$ cat src/rtl/minmax_tracker.sv
// minmax_tracker
// Tracks the running maximum and minimum of a 4-bit unsigned sample stream.
// One external magnitude comparator is time-shared: each accepted sample is
// compared first against Max, then against Min. The comparator sits outside
// this block and is wired to the Cmp* ports.
//
// Ports
//   Clk        system clock, rising edge
//   Reset      synchronous active-high reset (also clears CmpError)
//   Clear      synchronous statistics clear, aborts an in-flight sample
//   InValid    sample source has data      InReady  block accepts this cycle
//   InData     4-bit unsigned sample
//   CmpA/CmpB  comparator operands         CmpEqual/CmpBigA/CmpBigB  results
//   Max/Min    running statistics          Count    saturating sample count
//   Empty      Count == 0
//   Update     one-cycle pulse when Max/Min/Count reflect a finished sample
//   NewMax     with Update: sample strictly exceeded previous Max
//   NewMin     with Update: sample strictly below previous Min
//   CmpError   sticky: comparator result was not one-hot in a compare state
//
// state   | meaning
// --------+--------------------------------------------------------------
// IDLE    | ready for a sample; first sample after Empty is absorbed here
// CMP_MAX | comparator driven with Sample vs Max
// CMP_MIN | comparator driven with Sample vs Min, then count the sample

module minmax_tracker #(
  parameter int unsigned COUNT_WIDTH = 8
) (
  input  logic                   Clk,
  input  logic                   Reset,
  input  logic                   Clear,
  input  logic                   InValid,
  output logic                   InReady,
  input  logic [3:0]             InData,
  output logic [3:0]             CmpA,
  output logic [3:0]             CmpB,
  input  logic                   CmpEqual,
  input  logic                   CmpBigA,
  input  logic                   CmpBigB,
  output logic [3:0]             Max,
  output logic [3:0]             Min,
  output logic [COUNT_WIDTH-1:0] Count,
  output logic                   Empty,
  output logic                   Update,
  output logic                   NewMax,
  output logic                   NewMin,
  output logic                   CmpError
);

  typedef enum logic [1:0] {
    IDLE    = 2'd0,
    CMP_MAX = 2'd1,
    CMP_MIN = 2'd2
  } state_e;

  state_e                 state_q;
  logic [3:0]             sample_q;
  logic [3:0]             max_q;
  logic [3:0]             min_q;
  logic [COUNT_WIDTH-1:0] count_q;
  logic [COUNT_WIDTH-1:0] count_d;
  logic                   in_ready_q;
  logic [3:0]             cmp_a_q;
  logic [3:0]             cmp_b_q;
  logic                   update_q;
  logic                   new_max_q;
  logic                   new_min_q;
  logic                   new_max_seen_q;
  logic                   cmp_err_q;
  logic                   empty;
  logic                   cmp_onehot;
  logic                   in_cmp_state;

  assign empty        = (count_q == '0);
  assign count_d      = (count_q == {COUNT_WIDTH{1'b1}}) ? count_q
                                                         : count_q + COUNT_WIDTH'(1);
  assign cmp_onehot   = ({CmpEqual, CmpBigA, CmpBigB} == 3'b100) ||
                        ({CmpEqual, CmpBigA, CmpBigB} == 3'b010) ||
                        ({CmpEqual, CmpBigA, CmpBigB} == 3'b001);
  assign in_cmp_state = (state_q == CMP_MAX) || (state_q == CMP_MIN);

  // Operands and ready are registered alongside the state so they are valid
  // in the very cycle the state they belong to is entered.
  always_ff @(posedge Clk) begin
    if (Reset) begin
      state_q        <= IDLE;
      sample_q       <= '0;
      max_q          <= '0;
      min_q          <= '0;
      count_q        <= '0;
      in_ready_q     <= 1'b1;
      cmp_a_q        <= '0;
      cmp_b_q        <= '0;
      update_q       <= 1'b0;
      new_max_q      <= 1'b0;
      new_min_q      <= 1'b0;
      new_max_seen_q <= 1'b0;
      cmp_err_q      <= 1'b0;
    end else begin
      // The comparator was really driven this cycle, so a bad result is
      // recorded even if Clear aborts the sequence at the same time.
      if (in_cmp_state && !cmp_onehot) begin
        cmp_err_q <= 1'b1;
      end
      update_q  <= 1'b0;
      new_max_q <= 1'b0;
      new_min_q <= 1'b0;

      if (Clear) begin
        state_q        <= IDLE;
        max_q          <= '0;
        min_q          <= '0;
        count_q        <= '0;
        in_ready_q     <= 1'b1;
        cmp_a_q        <= '0;
        cmp_b_q        <= '0;
        new_max_seen_q <= 1'b0;
      end else begin
        case (state_q)
          IDLE: begin
            if (InValid && in_ready_q) begin
              sample_q <= InData;
              if (empty) begin
                // First sample seeds both statistics; no compare needed.
                max_q     <= InData;
                min_q     <= InData;
                count_q   <= COUNT_WIDTH'(1);
                update_q  <= 1'b1;
                new_max_q <= 1'b1;
                new_min_q <= 1'b1;
              end else begin
                state_q    <= CMP_MAX;
                in_ready_q <= 1'b0;
                cmp_a_q    <= InData;
                cmp_b_q    <= max_q;
              end
            end
          end
          CMP_MAX: begin
            if (CmpBigA) begin
              max_q <= sample_q;
            end
            new_max_seen_q <= CmpBigA;
            state_q        <= CMP_MIN;
            cmp_a_q        <= sample_q;
            cmp_b_q        <= min_q;
          end
          CMP_MIN: begin
            if (CmpBigB) begin
              min_q <= sample_q;
            end
            count_q    <= count_d;
            update_q   <= 1'b1;
            new_max_q  <= new_max_seen_q;
            new_min_q  <= CmpBigB;
            state_q    <= IDLE;
            in_ready_q <= 1'b1;
            cmp_a_q    <= '0;
            cmp_b_q    <= '0;
          end
          default: begin
            state_q    <= IDLE;
            in_ready_q <= 1'b1;
            cmp_a_q    <= '0;
            cmp_b_q    <= '0;
          end
        endcase
      end
    end
  end

  assign InReady  = in_ready_q;
  assign CmpA     = cmp_a_q;
  assign CmpB     = cmp_b_q;
  assign Max      = max_q;
  assign Min      = min_q;
  assign Count    = count_q;
  assign Empty    = empty;
  assign Update   = update_q;
  assign NewMax   = new_max_q;
  assign NewMin   = new_min_q;
  assign CmpError = cmp_err_q;

endmodule

$ cat config.mk
export PLATFORM = asap7
export DESIGN_NAME = minmax_tracker
export DESIGN_NICKNAME = d
export VERILOG_FILES = /design/src/rtl/minmax_tracker.sv
export SDC_FILE = /design/constraint.sdc
export NUM_CORES = 1
export LEC_CHECK = 0
export CAP_MARGIN = 30
export CORE_UTILIZATION = 46
export CORNER = BC
export CTS_CLUSTER_DIAMETER = 5
export DETAILED_ROUTE_END_ITERATION = 8
export DONT_BUFFER_PORTS = 1
export PLACE_DENSITY = 0.68
export REMOVE_ABC_BUFFERS = 1
export SYNTH_ARGS = -nofsm -noshare
export SYNTH_HDL_FRONTEND = slang
export SYNTH_SLANG_ARGS = --single-unit
export TNS_END_PERCENT = 10
$ cat constraint.sdc
# times in ps, capacitances in fF
create_clock -name Clk -period 220 [get_ports Clk]
set_input_delay 33 -clock Clk [delete_from_list [all_inputs] [get_ports Clk]]
set_output_delay 33 -clock Clk [all_outputs]
set_load 0.5 [all_outputs]
# ---- After elaboration in Yosys (flattened, before gate mapping)
# Cells that the tools add are included.
# Widths: inputs -> output; s select.
dict set report word_totals {
  ff_bits 36
  output_inout_bits 30
  elab_cells 72
}
dict set report op_classes {
  add_sub_neg 1
  n_eq_ne 12
  muxes 27
  bitwise_logic 2
  n_reduce_logical 17
}
# op count
set ops {}
lappend ops {{$mux 4} 8}
lappend ops {{$pmux 4 s2} 4}
lappend ops {{$mux 8} 3}
lappend ops {{$pmux 8 s2} 1}
lappend ops {{$ne 2x2->1 const B} 6}
lappend ops {{$reduce_and 4->1} 3}
lappend ops {{$add 8x1->8 const B} 1}
lappend ops {{$eq 8x8->1 const B} 1}
lappend ops {{$logic_not 8->1} 1}
lappend ops {{$pmux 1 s2} 4}
lappend ops {{$reduce_and 3->1} 2}
lappend ops {{$mux 1} 4}
lappend ops {{$mux 2} 2}
lappend ops {{$pmux 2 s2} 1}
lappend ops {{$reduce_bool 2->1} 2}
lappend ops {{$eq 3x1->1 const B} 1}
lappend ops {{$eq 3x2->1 const B} 1}
lappend ops {{$eq 3x3->1 const B} 1}
lappend ops {{$logic_or 1x1->1} 3}
lappend ops {{$eq 2x1->1 const B} 1}
lappend ops {{$eq 2x2->1 const B} 1}
lappend ops {{$logic_and 1x1->1} 2}
lappend ops {{$logic_not 2->1} 1}
lappend ops {{$not 1->1} 2}
lappend ops {{other kinds (3)} 3}

# ---- Longest topological paths before layout
# Gate-level depths: netlist of the first run.
dict set report logic_depth {
  depth_word 5
  mapped_depth 7
}

# ---- Worst setup path before layout of the first run
# No wires, ideal clock.
dict set report synth_path {
  path_kind {register to register}
  start {register count_q[1], in the netlist Count[1]}
  end {register count_q[2], in the netlist Count[2]}
  setup_time_ps 15.2
  arrival_time_ps 180.0
  t_required_ps 204.8
  slack_ps 24.8
  stages_incl_launch_ff 6
  n_path_buf 0
  synth_period_minus_slack_ps 195.2
  cell_sequence {DFFHQNx1 OR5x1 OR3x2 OAI22x1 AO21x1 AND3x2}
}
dict set report synth_via {
  elab_chain_len 3
}
# item line_no
set synth_rtl {}
lappend synth_rtl {{start, declared} 61} ;# logic [COUNT_WIDTH-1:0] count_q;
lappend synth_rtl {{start signal, assigned} 153} ;# count_q <= count_d;
lappend synth_rtl {{$add 8x1->8 (tied with other cells)} 77} ;# : count_q + COUNT_WIDTH'(1);
lappend synth_rtl {{$mux 8 or $ne 2x2->1 (tied branches)} -}
lappend synth_rtl {{$pmux 8 s2 or $reduce_and 4->1 (tied branches)} -}
# Several ways; a longest one is shown, not always the timed one. The select of a mux whose other input is x is not followed.
# A chain may end at the register's enable or synchronous reset.

# ---- Worst setup path after layout of the first run
# Same ends and word-level chain as after synthesis.

==> impl_metrics.env, run 1 <==
export IMPL_fin_cells=270
export IMPL_setup_viol=0
export IMPL_track_usage_pct=6.88
export IMPL_cp_start_kind="flop"
export IMPL_dp_cells=258
export IMPL_wl_um=507
export IMPL_synthToLayoutAreaGrowth_pct=8.45
export IMPL_cap_violations=0
export IMPL_tightest_slew_ps=98.7
export IMPL_powerDensity_nw_per_um2=18200
export IMPL_drive_above_1_share_pct=35.2
export IMPL_clockRootBuffer="BUFx2"
export IMPL_synth_ff_type="DFFHQNx1"
export IMPL_clock_skew_final_ps=2.85
export IMPL_cts_resized_gates=0
export IMPL_yosysWarningCount=1
export IMPL_rows=27
export IMPL_timing_final_ws_setup_ps=15.9
export IMPL_clk_latency_ps=39
export IMPL_grt_pass1_vias=1616
export IMPL_crit_path_max_fanout=7
export IMPL_synth_top_cell_by_area="DFFHQNx1"
export IMPL_dp_hpwl_um=366
export IMPL_async_flop_share_pct=0
export IMPL_dr_wl_m3_um=210
export IMPL_finalHoldViolations=0
export IMPL_die_area_um2=92.7
export IMPL_nNetsFinal=226
export IMPL_fin_crit_ps=204
export IMPL_design_area_um2=29.0
export IMPL_reg2reg_depth=5
export IMPL_synth_area_leaders="DFFHQNx1, OA211x2, INVx1"
export IMPL_grt_first_pass_wirelength_um=780
export IMPL_p_leak_nw=18.4
export IMPL_post_route_util_pct=52.6
export IMPL_cp_depth=5
export IMPL_critPathTopFamily="simple AND/OR/NAND/NOR gates"
export IMPL_arrival_ps=237
export IMPL_routed_wl_m4_um=58
export IMPL_yosysMostFrequentCell="INVx1"
export IMPL_min_delay_path_depth=2
export IMPL_cp_required_ps=253
export IMPL_initial_core_util_pct=48.5
export IMPL_fin_crit_sh_pct=92.8
export IMPL_synthTopCellsByCount="INVx1, DFFHQNx1, NAND2x1, NOR2x1, OA211x2"
export IMPL_wl_m2_um=217
export IMPL_slew_violations=0
export IMPL_hold_path_class="input pin to flop"
export IMPL_cts_hold_buffers_added=1
export IMPL_maxSlewHeadroom_pct=69.1
export IMPL_grt_setup_unrepaired="false"
export IMPL_post_cts_setup_buffers=0
export IMPL_grt_overflow=0
export IMPL_antenna_left=0
export IMPL_route_detailed_drc=0
export IMPL_die_width_um=9.63
export IMPL_cpMaxStageDelayCell="DFFHQNx1"
export IMPL_drt_iter0_markers=40
export IMPL_postSynthAreaPerCell_um2=0.127
export IMPL_crit_buf_inv=0
export IMPL_place_area_um2=27.6
export IMPL_end_kind="flop"
export IMPL_synth_top_area_share_pct=39.2
export IMPL_peakVddDrop_mv=4.52
export IMPL_synthCells=210
export IMPL_ys_seq_elements=36
export IMPL_synth_lib_cells_used_distinct=39
export IMPL_vias=1853
export IMPL_critPathKind="flop to flop"
export IMPL_place_congestion=0.495
export IMPL_fin_tns_setup_ps=0
export IMPL_core_um2=55.1
export IMPL_cts_buffers=5
export IMPL_crit_path_cell_trace="OR5x1 -> OR3x2 -> OAI22x1 -> AO21x1 -> AND3x2"
export IMPL_cts_sinks=36
export IMPL_io_buffer_count=0
export IMPL_status="finished clean"
export IMPL_fmax_mhz=4900
export IMPL_cpPeakStageDelay_ps=54
export IMPL_htree_levels=2
export IMPL_clock_path_buffers=2
export IMPL_die_h_um=9.63
export IMPL_ys_seq_area_share_pct=39.2
export IMPL_grt_max_degree=23
export IMPL_finalPower_uw=528
export IMPL_cts_tree="built"
export IMPL_pin_count=41
export IMPL_hold_slack_ps=2.59
export IMPL_avgViaCountPerCell=6.86
export IMPL_antenna_cells=0
export IMPL_path_clk_slew_ps=27
export IMPL_dpl_worst_slack_ps=15.1
export IMPL_detail_route_wl_per_cell_um=1.88
export IMPL_synth_cell_area_um2=26.8
export IMPL_first_pass_iters=2
==> state kept, by name, summed over array words and instances, names as in the netlist, 2 cells and up <==
signal    count
Max           4
Min           4
state_q       2
Count         8
CmpB          4
CmpA          4
sample_q      4
==> routing by layer <==
metal	global-route usage [%]	part of all wire [%]
M2	16.2	43
M3	11.8	41
M4	3.58	11
M5	2.37	3.9
M6	0	0
M7	0	0
==> final cells by class <==
cell class | instances | area (um2)
Clock buffer | 7 | 1.04
Clock inverter | 1 | 0.0729
Fill cell | 317 | 26.1
Inverter | 39 | 1.79
Multi-Input combinational cell | 124 | 13.3
Sequential cell | 36 | 10.5
Tap cell | 54 | 1.57
Timing Repair Buffer | 9 | 0.729
==> cell usage in the layout, fill, tap and decap left out, drive strengths merged <==
cell,netlist,routed
OA222,7,7
AOI211,1,1
OR4,1,1
AO32,3,3
OR5,1,1
DFFHQN,36,36
AND4,3,3
OR3,5,5
AOI22,1,1
AND5,2,2
OR2,6,6
NAND2,17,17
OA21,10,10
OA211,15,15
NOR2,17,17
AO21,14,14
OAI21,6,6
INV,39,40
OAI22,1,1
BUF,11,16
AND2,4,4
XOR2,1,1
XNOR2,1,1
AND3,8,8
==> path summary, 6_finish.rpt <==
check,slack (ps),from,to
worst max-delay path,16,Count[1]$_SDFFE_PP0P_,Count[2]$_SDFFE_PP0P_
worst min-delay path,3,Reset,CmpError$_SDFFE_PP0P_
worst max register to register,16,Count[1]$_SDFFE_PP0P_,Count[2]$_SDFFE_PP0P_
worst min register to register,47,Min[2]$_SDFFE_PP0P_,CmpB[2]$_SDFFE_PP0P_
==> cells by family (layout without fill, tap and decap cells) <==
kind of cell,count (synthesis),in the layout,synth area share [%]
xor gates and xnor gates,2,2,1.20
buffers and inverters,50,56,11.0
DFF,36,36,39.2
and+or+nand+nor,64,64,23.3
AOI/OAI and AO/OA,58,58,25.3
==> power by group <==
part | total (mW) | switching, mW | internal, mW
clock network | 0.216 | 0.0916 | 0.124
registers | 0.260 | 0.00630 | 0.253
logic | 0.0530 | 0.0271 | 0.0259
==> worst register-to-register path: stages (launching register included) <==
cell and delay, ps:
DFFHQNx1 54, OR5x1 44, OR3x2 33, OAI22x1 27, AO21x1 21, AND3x2 21
Power figures use the tool's default switching activity.
==> run 2, diff against run 1 <==
- CELL_PAD_IN_SITES_DETAIL_PLACEMENT: default -> 0
- CELL_PAD_IN_SITES_GLOBAL_PLACEMENT: default -> 2
- CORE_UTILIZATION: 46 -> 41
- CTS_BUF_LIST: default -> BUFx8_ASAP7_75t_R
- CTS_CLUSTER_DIAMETER: 5 -> default
- PLACE_DENSITY: 0.68 -> 0.88
==> run 2 against run 1 <==
Compared with the run above:
- via count is 0.16% lower
- combinational power decreased by 3%
- hold slack improved by 3.5 ps
- global-route usage down 0.34 points
- critical path type unchanged
==> impl_metrics.env, run 2 (same netlist as run 1, synthesis figures left out) <==
export IMPL_status="finished clean"
export IMPL_top_layer="M5"
export IMPL_drt_iter0_markers=46
export IMPL_track_usage_pct=6.54
export IMPL_antenna_cells=0
export IMPL_first_pass_iters=2
export IMPL_place_congestion=0.496
export IMPL_drive_above_1_share_pct=33.6
export IMPL_p_sw_uw=116
export IMPL_grt_first_pass_wirelength_um=826
export IMPL_wl_um=521
export IMPL_htree_levels=2
export IMPL_clock_path_buffers=2
export IMPL_arrival_ps=223
export IMPL_grt_max_degree=23
export IMPL_p_int_uw=406
export IMPL_wl_m2_um=211
export IMPL_vias=1850
export IMPL_p_leak_nw=18.5
export IMPL_pin_count=41
export IMPL_die_h_um=10.1
export IMPL_cp_startpoint="Count[1]$_SDFFE_PP0P_"
export IMPL_fmax_mhz=5160
export IMPL_largest_register_ffs=8
export IMPL_cts_buffers=5
export IMPL_layout_common_cells="INVx1, DFFHQNx1, NAND2x1"
export IMPL_end_kind="flop"
export IMPL_finalHoldViolations=0
export IMPL_grt_setup_unrepaired="false"
export IMPL_synthToLayoutAreaGrowth_pct=8.56
export IMPL_setup_viol=0
export IMPL_grt_pass1_vias=1704
export IMPL_hold_path_class="input pin to flop"
export IMPL_cts_hold_buffers_added=0
export IMPL_min_delay_path_depth=1
export IMPL_fin_crit_sh_pct=88.1
export IMPL_powerDensity_nw_per_um2=18000
export IMPL_reg2reg_slack_ps=26
export IMPL_final_common_cell="INVx1"
export IMPL_min_from="InData[1]"
export IMPL_tightest_slew_ps=103
export IMPL_seq_power_share_pct=50.2
export IMPL_routed_wl_m4_um=64
export IMPL_fin_crit_ps=194
export IMPL_core_um2=63.0
export IMPL_cts_tree="built"
export IMPL_reg2reg_depth=5
export IMPL_path_clk_slew_ps=11
export IMPL_slew_violations=0
export IMPL_clk_latency_ps=36
export IMPL_critPathKind="flop to flop"
export IMPL_die_area_um2=102
export IMPL_detail_route_wl_per_cell_um=1.92
export IMPL_switching_share_pct=22.2
export IMPL_die_width_um=10.1
export IMPL_grt_overflow=0
export IMPL_r2r_end="Count[2]$_SDFFE_PP0P_"
export IMPL_dr_wl_m3_um=222
export IMPL_cp_start_kind="flop"
export IMPL_p_comb_share_pct=9.9
export IMPL_dp_cells=264
export IMPL_cp_required_ps=249
export IMPL_nNetsFinal=224
export IMPL_initial_core_util_pct=42.5
export IMPL_power_share_clock_pct=39.9
export IMPL_peakVddDrop_mv=3.68
export IMPL_route_detailed_drc=0
export IMPL_hold_path_end="sample_q[1]$_SDFFE_PP0P_"
export IMPL_io_buffer_count=0
export IMPL_fin_tns_setup_ps=0
export IMPL_maxSlewHeadroom_pct=67.8
export IMPL_post_cts_setup_buffers=0
export IMPL_avgViaCountPerCell=6.80
export IMPL_crit_path_max_fanout=7
export IMPL_cap_violations=0
export IMPL_antenna_left=0
export IMPL_clockRootBuffer="BUFx8"
export IMPL_cts_resized_gates=0
export IMPL_dp_hpwl_um=381
export IMPL_cts_sinks=36
export IMPL_fin_cells=272
export IMPL_clock_skew_final_ps=1.85
export IMPL_rows=29
export IMPL_rr_startpoint="Count[1]$_SDFFE_PP0P_"
==> run 2: cell count changes in the layout (fill, tap and decap cells not counted) <==
cell / change
BUFx2: -9
BUFx3: +2
INVx3: -1
BUFx8: +6
INVx1: +2
BUFx24: -1
BUFx12: -1
==> run 2: per-stage QoR <==
step                      util, %  hold slack, ps  power (mW)  worst slack [ps]  area [um2]
after global routing         46.1            5.14       0.535              20.2        29.0
after floorplan                 -            42.7       0.313              19.1        25.6
after CTS                    46.1            5.86       0.525              26.8        29.0
after detailed placement     44.3            44.6       0.321              22.5        27.9
final                        46.1            6.08       0.522              26.1        29.0
after global placement       44.3            44.5       0.321              24.5        27.9
==> run 2: layout make-up <==
class / instances / area [um2]
fill: 340 / 34.0
multi-input combinational: 124 / 13.3
sequential: 36 / 10.5
inverter: 39 / 1.79
tap: 58 / 1.69
clock buffer: 6 / 1.05
timing repair buffer: 7 / 0.612
clock inverter: 2 / 0.0875
==> run 2: metal layers <==
metal	vias up	GRT usage [%]
M2	990	14.6
M1	718	-
M6	0	0
M4	26	3.61
M3	116	11.6
M7	-	0
M5	0	2.37
==> run 2: worst max path at each step <==
stage / endpoint / slack, ps / depth (start not counted)
2_1_floorplan: Count[2]$_SDFFE_PP0P_ / 19 / 5
3_3_place_gp: Count[2]$_SDFFE_PP0P_ / 25 / 5
3_5_place_dp: Count[2]$_SDFFE_PP0P_ / 22 / 5
4_1_cts: Count[2]$_SDFFE_PP0P_ / 27 / 5
5_1_grt: Count[2]$_SDFFE_PP0P_ / 20 / 5
6_report: Count[2]$_SDFFE_PP0P_ / 26 / 5
==> run 2: power groups by stage <==
stage          registers (mW)  logic, mW  clock network, mW
5_1_grt                 0.262     0.0542              0.219
6_report                0.262     0.0515              0.208
2_1_floorplan           0.269     0.0442                  0
4_1_cts                 0.262     0.0519              0.212
3_3_place_gp            0.269     0.0516                  0
3_5_place_dp            0.269     0.0518                  0
==> run 2: critical path, cell delays in order, from the launching register on <==
cell,delay (ps)
DFFHQNx1,50
OR5x1,38
OR3x2,31
OAI22x1,26
AO21x1,19
AND3x2,21
